## config.mk

```make
export PLATFORM = asap7
export DESIGN_NAME = stream_cnt_src
export DESIGN_NICKNAME = d
export VERILOG_FILES = /design/src/rtl/stream_cnt_src.sv
export SDC_FILE = /design/constraint.sdc
export NUM_CORES = 1
export LEC_CHECK = 0
export BUFFER_PORTS_ARGS = -buffer_cell BUFx2_ASAP7_75t_R
export CAP_MARGIN = 20
export CORE_AREA = 1 1 5.9 8
export CORNER = WC
export DETAILED_ROUTE_END_ITERATION = 10
export DIE_AREA = 0 0 6.9 9
export GPL_TIMING_DRIVEN = 1
export PLACE_DENSITY = 0.89
export REMOVE_ABC_BUFFERS = 1
export SKIP_CTS_REPAIR_TIMING = 1
export SLEW_MARGIN = 20
export SYNTH_ARGS = -nofsm -noshare
export SYNTH_HDL_FRONTEND = slang
export SYNTH_SLANG_ARGS = --single-unit
```

## constraint.sdc

```tcl
# times in ps, capacitances in fF
create_clock -name clk_i -period 540 [get_ports clk_i]
set_input_delay 27 -clock clk_i [delete_from_list [all_inputs] [get_ports clk_i]]
set_output_delay 27 -clock clk_i [all_outputs]
set_load 3 [all_outputs]
```

## src/rtl/stream_cnt_src.sv

```systemverilog
// Counting valid/ready stream source: emits 0,1,2,... up to a sampled limit.
// Optional STREAM_CNT_SRC_WRAPCNT_EN adds a saturating wrap counter on wraps_o.
module stream_cnt_src #(
    parameter int   Width = 8,
    parameter logic Wrap  = 1'b0
) (
    input  logic             clk_i,
    input  logic             rst_i,
    input  logic             start_i,
    input  logic             stop_i,
    input  logic             clear_i,
    input  logic [Width-1:0] limit_i,
    output logic [Width-1:0] data_o,
    output logic             valid_o,
    input  logic             ready_i,
    output logic             busy_o,
    output logic             done_o
`ifdef STREAM_CNT_SRC_WRAPCNT_EN
    ,
    output logic [15:0]      wraps_o
`endif
);

    localparam logic [1:0] S_IDLE = 2'd0;
    localparam logic [1:0] S_RUN  = 2'd1;
    localparam logic [1:0] S_STOP = 2'd2;
    localparam logic [1:0] S_DONE = 2'd3;

    logic [1:0]       state_q, state_d;
    logic [Width-1:0] cnt_q, cnt_d;
    logic [Width-1:0] lim_q, lim_d;
    logic [Width-1:0] cnt_nxt;
    logic             in_stream;
    logic             accept;
    logic             at_lim;
    logic             hit;

    assign in_stream = (state_q == S_RUN) || (state_q == S_STOP);
    assign accept    = in_stream && ready_i;
    assign at_lim    = (cnt_q == lim_q);
    assign hit       = at_lim && !Wrap;

    assign data_o  = cnt_q;
    assign valid_o = in_stream;
    assign busy_o  = in_stream;
    assign done_o  = (state_q == S_DONE);

    // Value the count takes when the current beat is accepted.
    always_comb begin
        cnt_nxt = cnt_q + Width'(1);
        if (at_lim) begin
            cnt_nxt = Wrap ? '0 : cnt_q;
        end
    end

    always_comb begin
        state_d = state_q;
        cnt_d   = cnt_q;
        lim_d   = lim_q;
        case (state_q)
            S_IDLE: begin
                if (clear_i) begin
                    cnt_d = '0;
                end
                if (start_i) begin
                    lim_d   = limit_i;
                    state_d = S_RUN;
                end
            end
            S_RUN: begin
                if (accept) begin
                    cnt_d = cnt_nxt;
                    if (hit) begin
                        state_d = S_DONE;
                    end else if (stop_i) begin
                        state_d = S_IDLE;
                    end
                end else if (stop_i) begin
                    state_d = S_STOP;
                end
            end
            S_STOP: begin
                if (accept) begin
                    cnt_d   = cnt_nxt;
                    state_d = hit ? S_DONE : S_IDLE;
                end
            end
            S_DONE: begin
                if (start_i) begin
                    cnt_d   = '0;
                    lim_d   = limit_i;
                    state_d = S_RUN;
                end else if (clear_i) begin
                    cnt_d   = '0;
                    state_d = S_IDLE;
                end
            end
            default: begin
                state_d = S_IDLE;
            end
        endcase
    end

    always_ff @(posedge clk_i) begin
        if (rst_i) begin
            state_q <= S_IDLE;
            cnt_q   <= '0;
            lim_q   <= '0;
        end else begin
            state_q <= state_d;
            cnt_q   <= cnt_d;
            lim_q   <= lim_d;
        end
    end

`ifdef STREAM_CNT_SRC_WRAPCNT_EN
    logic [15:0] wraps_q, wraps_d;
    logic        wrap_ev;
    logic        wraps_clr;

    assign wrap_ev   = accept && at_lim && Wrap;
    assign wraps_clr = clear_i && ((state_q == S_IDLE) || (state_q == S_DONE));

    always_comb begin
        wraps_d = wraps_q;
        if (wraps_clr) begin
            wraps_d = '0;
        end else if (wrap_ev && (wraps_q != 16'hFFFF)) begin
            wraps_d = wraps_q + 16'd1;
        end
    end

    always_ff @(posedge clk_i) begin
        if (rst_i) begin
            wraps_q <= '0;
        end else begin
            wraps_q <= wraps_d;
        end
    end

    assign wraps_o = wraps_q;
`endif

endmodule

```

==> summary.md, run 1 <==
| Metric | Value |
|---|---|
| Worst skew pair latency | `around 68 ps` |
| Worst reg2reg path depth | `5` |
| Cell accounting for the most synthesized area | `DFFHQNx1` |
| Setup TNS Final | `0 ps` |
| Reg2reg end | `data_o[6]` |
| Mapped Cells | `between 100 and 150` |
| Placed Cells incl. Taps | `around 190` |
| 1st-iter DRT viols | `24` |
| Area Overhead vs Synth | `12.5%` |
| Crit path required time | `just under 600 ps` |
| DRT Wirelength | `roughly 310 um` |
| Clock tree buffer depth | `2` |
| Drc violations | `0` |
| Largest cells by area after synthesis | `DFFHQNx1 30%, OA211x2 8.8%, XNOR2x2 7.4%` |
| RSZ-0062 raised after global routing | `no` |
| Largest net degree at the start of global routing | `17` |
| Tmin final | `447 ps` |
| Reg-to-Reg Start | `data_o[0]` |
| Max Cap Viol | `0` |
| Die area | `just over 60 um2` |
| Setup ws final | `around 93 ps` |
| WP data arrival | `495 ps` |
| First-pass GRT wire length | `a little over 500 um` |
| Vias in the first global route | `about 1.2k` |
| Final Slew Violations | `0` |
| IO Port Bufs | `24` |
| Total gr overflow | `0` |
| Setup-failing EPs final | `0` |
| Tcrit/Tclk final | `0.827` |
| Hold path depth | `3` |
| Placed cell areas | `18.5 um2` |
| Post-synthesis cell area | `17.3 um2` |
| Die height | `about 9 um` |
| HP Start | `rst_i` |
| Pwr Total | `approximately 150 uW` |
| Pwr dens | `7610 mW/mm2` |
| Pre-CTS setup slack | `about 100 ps` |
| Top delay family on crit path | `compound AO/OA/AOI/OAI gates` |
| Die W | `around 6.9 um` |
| Antenna Cells | `0` |
| FILL cells | `179` |
| Critical-path top delay cell | `DFFHQNx1` |
| Sequential share of the synthesized area | `0.303` |
| Final Core Density | `0.594` |
| Vias/cell | `between 5 and 6` |
| Hold Path Sink | `data_o[5]` |
| Layout Skew | `about 5.9 ps` |
| Mapped Avg Cell Area | `0.130 um2` |
| Cell with the most instances after synthesis | `DFFHQNx1` |
| Least-Margin Pin Slew | `~140 ps` |
| CTS Root Cell | `BUFx2` |
| R2R Setup Slk | `93 ps` |
| Min Hold Slack | `1.73 ps` |
| Min-delay worst type | `input port to register` |
| Share of the synthesized area in the top cell type | `0.303` |
| I/O pin count | `25` |
| Post-DRT Antenna Nets | `0` |
| Predominant post-synthesis flop cell | `DFFHQNx1` |
| Clock sink count | `18` |
| Register area | `between 5 and 6 um2` |
| # rows | `25` |
| Clk slew on worst S/H paths | `50 ps` |
| Status | `completed` |
| TritonCTS clock tree | `built` |
| Crit. End Element | `register` |
| Crit. Startpoint | `data_o[0]` |
| Library cells used by synthesis | `29` |
| DP Wirelength | `~240 um` |
| Multi-input combinational cell area | `about 9.4 um2` |
| Initial core utilization | `0.528` |
| F_max | `about 2200 MHz` |
| Synth warnings | `1` |
| Synth top cells by count | `18 x DFFHQNx1, 13 x OA211x2, 12 x INVx1, 12 x NAND2x1, 10 x BUFx2` |
| Routed len/inst | `1.50 um` |
| Vias | `between 1k and 1.5k` |
| CP Launch Type | `register` |
| GP Congestion | `a little over 0.5` |
| Leakage | `about 230 nW` |
| Post-route design area | `slightly below 20 um2` |
| Proportion of layout cells with a drive suffix above 1 | `0.506` |
| Relative slew margins | `0.571` |
| Yosys reg bits | `18` |
| Fin cells | `a little over 200` |
| Final nets | `about 170` |
| CP peak stage delay | `between 100 and 150 ps` |
| Core box area | `approximately 33 um2` |
| Async S/R FF share, synth | `0` |
| Crit Path Max Fanout | `16` |
| Setup CP Type | `register to register` |
| Peak supply drop | `between 3 and 4 mV` |
| DRT Pass-1 Iters | `2` |
| Total track usage | `0.0629` |
| Worst Path Buf+Inv | `0` |
| Endpoints failing hold | `0` |
| Max H-tree Level | `1` |
| Total CTS buffers | `3` |
| Critical-path cell list | `XNOR2x2, AND4x1, AO21x2, AO221x2, AND3x1` |
[power by group]
| part | total, mW | switching, mW | leakage, nW | internal [mW] |
|---|---|---|---|---|
| clock | 0.0170 | 0.00988 | 4.71 | 0.00709 |
| sequential | 0.0520 | 0.00780 | 48.2 | 0.0442 |
| combinational | 0.0793 | 0.0403 | 177 | 0.0388 |
[logic make-up (layout without fill, tap and decap cells)]
group	after synthesis	count (layout)	share of synthesized area
flip-flops	18	18	0.303
XOR/XNOR	9	9	0.0833
AND/OR/NAND/NOR	40	40	0.210
AO/OA/AOI/OAI	37	37	0.253
buffers and inverters	29	50	0.152
[registers in the layout, summed over array words and instances (netlist names)]
name	cells
state_q	2
data_o	8
lim_q	8
[worst min-delay path, delay by kind of cell]
| family | cells | cell delay [ps] |
|---|---|---|
| AOI/OAI and AO/OA | 1 | 18 |
| buffers and inverters | 2 | 52 |
[how the worst max path moves through the flow]
stage / end / slack (ps) / cells past startpoint
4_1_cts: data_o[6] / 95 / 5
6_report: data_o[6] / 93 / 5
2_1_floorplan: data_o[1] / 99 / 5
3_5_place_dp: data_o[6] / 102 / 5
3_3_place_gp: data_o[6] / 112 / 5
5_1_grt: data_o[6] / 82 / 5
[cell type report]
cell class,instances,share of cell area
well taps,50,0.0748
flip-flops and latches,18,0.269
inverters,12,0.0269
repair buffers,34,0.127
multi-input cells,86,0.485
clock buffers,4,0.0172
[routing by layer]
layer	routed length [um]	vias to the layer above	part of all wire	global-route usage
M1	-	494	-	-
M2	110	637	0.36	0.118
M3	159	60	0.52	0.135
M4	18	17	0.059	0.0151
M5	16	0	0.052	0.0366
M6	0	0	0	0
M7	0	-	0	0
[cells in the final DEF, fill, tap and decap left out]
master,count
AOI21x1,1
AOI22x1,2
AND2x2,2
OR4x2,1
XOR2x2,1
NOR2x1,3
OR5x1,1
OAI21x1,6
BUFx4f,1
OA211x2,13
OR4x1,1
AO221x1,1
OAI22x1,2
XNOR2x2,8
INVx1,12
NAND2x1,12
AOI211x1,1
OA21x2,6
BUFx2,37
AO221x2,1
OR3x1,8
AO21x1,3
OR2x2,6
AND3x1,3
AND4x1,2
AO21x2,1
DFFHQNx1,18
AND4x2,1
No activity file was read; power rests on OpenSTA's default activity.
==> inputs of run 2 (changes only) <==
Settings changed: CORE_AREA 1 1 5.9 8 to 1 1 6.1 8.3, DIE_AREA 0 0 6.9 9 to 0 0 7.1 9.3, PLACE_DENSITY 0.89 to 0.87.
Clock period 540 ps to 376 ps, I/O delays scaled along.
==> summary.md, run 2 (same netlist as run 1, synthesis figures left out) <==
| Metric | Value |
|---|---|
| Most frequent cells in the layout | `66 x BUFx2, 18 x DFFHQNx1, 13 x OA211x2, 12 x INVx1, 12 x NAND2x1` |
| HP Start | `rst_i` |
| Clock share of power | `0.098 (-0.017)` |
| RSZ-0062 raised after global routing | `yes` |
| Crit path required time | `430 ps (-158 ps)` |
| Placed cell areas | `20.7 um2 (+12%)` |
| FILL cells | `172 (-3.9%)` |
| Crit Path Max Fanout | `4 (-12)` |
| GP Congestion | `0.522 (+2.4%)` |
| Sw Pwr | `92.8 uW (+60%)` |
| Drc violations | `0 (unchanged)` |
| WP data arrival | `427 ps (-68 ps)` |
| Combinational group share of total power | `0.615 (+0.080)` |
| Tcrit/Tclk final | `0.991 (+0.164)` |
| Placed Cells incl. Taps | `222 (+16%)` |
| Reg-to-Reg Start | `data_o[0]` |
| Relative slew margins | `0.560 (-0.0104)` |
| Layout Skew | `7.76 ps (+1.90 ps)` |
| Area Overhead vs Synth | `28.7%` |
| Tmin final | `373 ps (-74.1 ps)` |
| CP Launch Type | `register` |
| Clock tree buffer depth | `2 (unchanged)` |
| Antenna Cells | `0 (unchanged)` |
| Reg power frac | `0.286 (-0.065)` |
| Final nets | `204 (+21%)` |
| Cell Int Power | `152 uW (+68%)` |
| Crit. End Element | `register` |
| Setup-failing EPs final | `0 (unchanged)` |
| Final Core Density | `0.632 (+0.0381)` |
| DRT Wirelength | `358 um (+17%)` |
| Min-delay worst type | `input port to register` |
| Post-DRT Antenna Nets | `0 (unchanged)` |
| Switch share | `0.379 (-0.0122)` |
| Max H-tree Level | `1 (unchanged)` |
| First-pass GRT wire length | `537 um (+5.9%)` |
| Die height | `9.30 um (+3.3%)` |
| Max Cap Viol | `0 (unchanged)` |
| Setup CP Type | `register to register` |
| Die W | `7.10 um (+2.9%)` |
| Least-Margin Pin Slew | `141 ps (+3.34 ps)` |
| IO Port Bufs | `24 (unchanged)` |
| Hold Path Sink | `data_o[3]` |
| Peak supply drop | `4.97 mV (+53%)` |
| R2R Setup Slk | `3 ps (-90 ps)` |
| Fin cells | `241 (+18%)` |
| Clock sink count | `18 (unchanged)` |
| Vias in the first global route | `1,277 (+5.6%)` |
| Routed len/inst | `1.49 um (-0.64%)` |
| Core box area | `35.3 um2 (+7.5%)` |
| 1st-iter DRT viols | `12 (-50%)` |
| Worst skew pair latency | `69 ps (about the same)` |
| Leakage | `279 nW (+21%)` |
| Clk slew on worst S/H paths | `51 ps (about the same)` |
| Endpoints failing hold | `0 (unchanged)` |
| Largest net degree at the start of global routing | `17 (unchanged)` |
| Initial core utilization | `0.491 (-0.0367)` |
| Die area | `66.0 um2 (+6.3%)` |
| Status | `completed` |
| DP Wirelength | `265 um (+12%)` |
| Total gr overflow | `0 (unchanged)` |
| Total track usage | `0.0637 (+0.000806)` |
| CTS Root Cell | `BUFx2` |
| F_max | `2680 MHz (+20%)` |
| Post-route design area | `22.3 um2 (+14%)` |
| Commonest non-fill, non-tap cell in the layout | `BUFx2` |
| I/O pin count | `25 (unchanged)` |
| Setup TNS Final | `0 ps (unchanged)` |
| Pwr dens | `11,000 mW/mm2 (+44%)` |
| Total CTS buffers | `3 (unchanged)` |
| Final Slew Violations | `0 (unchanged)` |
| # rows | `26 (+4.0%)` |
| Reg2reg end | `data_o[7]` |
| Vias/cell | `5.77 (-2.6%)` |
| Hold path depth | `4 (+1)` |
| Vias | `1,390 (+15%)` |
| TritonCTS clock tree | `built` |
| DRT Pass-1 Iters | `3 (+1)` |
| Proportion of layout cells with a drive suffix above 1 | `0.598 (+0.0914)` |
| Worst reg2reg path depth | `6 (+1)` |
| Pwr Total | `245 uW (+65%)` |
==> run 2: per-stage QoR <==
stage,setup slack (ps),hold WS (ps)
after global routing,-4.47,9.99
after floorplan,-64.7,11.8
final,3.29,14.0
after CTS,-10.2,-31.5
after global placement,-0.992,51.2
after detailed placement,-9.16,51.1
==> run 2: layout make-up <==
type                       instances  area, um2  share of cell area
multi-input combinational         87       9.64               0.432
sequential                        18       5.25               0.235
timing repair buffer              68       5.03               0.226
tap                               52       1.52              0.0680
inverter                          12      0.525              0.0235
clock buffer                       4      0.335              0.0150
==> run 2: worst max-delay path: stages (launching register included) <==
cell and delay (ps):
DFFHQNx1 95, BUFx3 41, OR5x1 76, OR2x2 41, OR3x1 48, OAI22x1 22, OA21x2 34
==> run 2: routing by layer <==
metal,wire [um],part of all wire,vias to the layer above,track usage
M2,111,0.31,724,0.115
M4,27,0.075,18,0.0266
M3,205,0.57,82,0.141
M5,12,0.034,0,0.0244
M6,0,0,0,0
M1,-,-,566,-
M7,0,0,-,0
==> run 2: power by group through the flow <==
| stage | registers [mW] | clock network, mW | logic [mW] |
|---|---|---|---|
| after floorplan | 0.0771 | 0 | 0.0923 |
| after global placement | 0.0719 | 0 | 0.136 |
| after detailed placement | 0.0724 | 0 | 0.139 |
| after CTS | 0.0703 | 0.0243 | 0.140 |
| after global routing | 0.0708 | 0.0263 | 0.156 |
| final | 0.0701 | 0.0240 | 0.151 |
==> run 2: worst max path at each step <==
stage | end | start | cells past startpoint
5_1_grt | data_o[7] | data_o[0] | 6
6_report | data_o[7] | data_o[0] | 6
3_5_place_dp | data_o[7] | data_o[0] | 6
2_1_floorplan | data_o[1] | state_q[0] | 5
4_1_cts | data_o[7] | data_o[0] | 6
3_3_place_gp | data_o[7] | data_o[0] | 6
==> inputs of run 3 (changes only) <==
Settings changed: CORE_AREA 1 1 6.1 8.3 to 1 1 6 8.2, CTS_BUF_LIST set to BUFx4_ASAP7_75t_R, DIE_AREA 0 0 7.1 9.3 to 0 0 7 9.2, PLACE_DENSITY 0.87 to 0.89, SETUP_SLACK_MARGIN set to 15.0.
==> summary.md, run 3 (same netlist as run 1, synthesis figures left out) <==
| Metric | Value |
|---|---|
| Area Overhead vs Synth | `30.5%` |
| I/O pin count | `25 (unchanged)` |
| Worst reg2reg path depth | `6 (unchanged)` |
| Routed len/inst | `1.57 um (+5.5%)` |
| Die area | `64.4 um2 (-2.5%)` |
| Drc violations | `0 (unchanged)` |
| Vias | `1,439 (+3.5%)` |
| GP Congestion | `0.508 (-2.6%)` |
| Post-route design area | `22.6 um2 (+1.4%)` |
| Die W | `7 um (-1.4%)` |
| # rows | `26 (unchanged)` |
| Largest net degree at the start of global routing | `17 (unchanged)` |
| CTS Root Cell | `BUFx4` |
| Setup-failing EPs final | `0 (unchanged)` |
| Vias/cell | `5.92 (+2.7%)` |
| Min Hold Slack | `11.2 ps (-2.87 ps)` |
| Clk slew on worst S/H paths | `35 ps (-16 ps)` |
| Setup ws final | `2.00 ps (-1.29 ps)` |
| Max Cap Viol | `0 (unchanged)` |
| Pre-CTS setup slack | `-5.46 ps (+3.69 ps)` |
| Fin cells | `243 (+0.83%)` |
| Pwr dens | `11,200 mW/mm2 (+2.1%)` |
| Total CTS buffers | `3 (unchanged)` |
| Total gr overflow | `0 (unchanged)` |
| Hold path depth | `4 (unchanged)` |
| Setup TNS Final | `0 ps (unchanged)` |
| Final Slew Violations | `0 (unchanged)` |
| Status | `completed` |
| WP data arrival | `433 ps (+6 ps)` |
| Pwr Total | `253 uW (+3.5%)` |
| Min-delay worst type | `input port to register` |
| Final Core Density | `0.648 (+0.0157)` |
| Endpoints failing hold | `0 (unchanged)` |
| Setup CP Type | `register to register` |
| CP Launch Type | `register` |
| First-pass GRT wire length | `543 um (+1.1%)` |
| Placed cell areas | `20.6 um2 (-0.56%)` |
| Placed Cells incl. Taps | `220 (-0.90%)` |
| Max H-tree Level | `1 (unchanged)` |
| Tcrit/Tclk final | `0.995 (+0.00343)` |
| Post-DRT Antenna Nets | `0 (unchanged)` |
| Crit. End Element | `register` |
| IO Port Bufs | `24 (unchanged)` |
| Crit path required time | `435 ps (+5 ps)` |
| DRT Pass-1 Iters | `3 (unchanged)` |
| RSZ-0062 raised after global routing | `yes` |
| Vias in the first global route | `1,334 (+4.5%)` |
| Proportion of layout cells with a drive suffix above 1 | `0.602 (+0.00421)` |
| Antenna Cells | `0 (unchanged)` |
| Clock tree buffer depth | `2 (unchanged)` |
| Final nets | `206 (+0.98%)` |
| FILL cells | `187 (+8.7%)` |
| Relative slew margins | `0.549 (-0.0112)` |
| Clock sink count | `18 (unchanged)` |
| Least-Margin Pin Slew | `144 ps (+3.59 ps)` |
| TritonCTS clock tree | `built` |
| 1st-iter DRT viols | `29 (+17)` |
| Peak supply drop | `5.39 mV (+8.6%)` |
| Leakage | `288 nW (+3.1%)` |
| DP Wirelength | `263 um (-0.72%)` |
| F_max | `2670 MHz (-0.35%)` |
| Core box area | `34.9 um2 (-1.1%)` |
| Total track usage | `0.0644 (+0.000699)` |
| Layout Skew | `4.76 ps (-3.00 ps)` |
| Commonest non-fill, non-tap cell in the layout | `BUFx2` |
| Initial core utilization | `0.497 (+0.00534)` |
| Most frequent cells in the layout | `60 x BUFx2, 18 x DFFHQNx1, 13 x OA211x2, 12 x INVx1, 12 x NAND2x1` |
| DRT Wirelength | `381 um (+6.4%)` |
| Crit Path Max Fanout | `3 (-1)` |
| Die height | `9.20 um (-1.1%)` |
| Worst skew pair latency | `74 ps (+6 ps)` |
| Tmin final | `374 ps (+1.29 ps)` |
[run 3: cell count changes in the layout (fill, tap and decap cells not counted)]
cell / before / now
BUFx3: 5 / 10
INVx2: 0 / 1
BUFx4: 0 / 3
AND2x2: 2 / 1
AND2x4: 0 / 1
BUFx4f: 1 / 0
BUFx2: 66 / 60
[run 3: worst paths after layout]
| check | slack (ps) | start | to |
|---|---|---|---|
| max | 2 | data_o[3] | data_o[7] |
| min | 11 | rst_i | data_o[1] |
| max reg2reg | 2 | data_o[3] | data_o[7] |
| min reg2reg | 133 | data_o[4] | data_o[4] |
[run 3: layer usage]
layer,share of wire,track usage,vias to the layer above,wire (um)
M1,-,-,570,-
M3,0.56,0.153,90,212
M2,0.33,0.111,755,124
M5,0.045,0.0259,0,17
M7,0,0,-,0
M4,0.071,0.0161,24,27
M6,0,0,0,0
[run 3: worst max-delay path: stages, from the launching register on]
cell and delay [ps]:
DFFHQNx1 94, BUFx3 40, OR5x1 79, OR2x2 44, OR3x1 45, OAI22x1 21, OA21x2 35
[run 3: report_power, final]
group / internal (mW) / switching, mW
Combinational: 0.0815 / 0.0741
Clock: 0.0118 / 0.0148
Sequential: 0.0636 / 0.00697
Total: 0.157 / 0.0959
[run 3: final cells by class]
class | instances | area (um2) | area share
inverter | 12 | 0.525 | 0.0232
timing repair buffer | 70 | 5.25 | 0.232
multi-input combinational | 87 | 9.70 | 0.429
clock buffer | 3 | 0.306 | 0.0135
sequential | 18 | 5.25 | 0.232
tap | 52 | 1.52 | 0.0671
clock inverter | 1 | 0.0583 | 0.00258
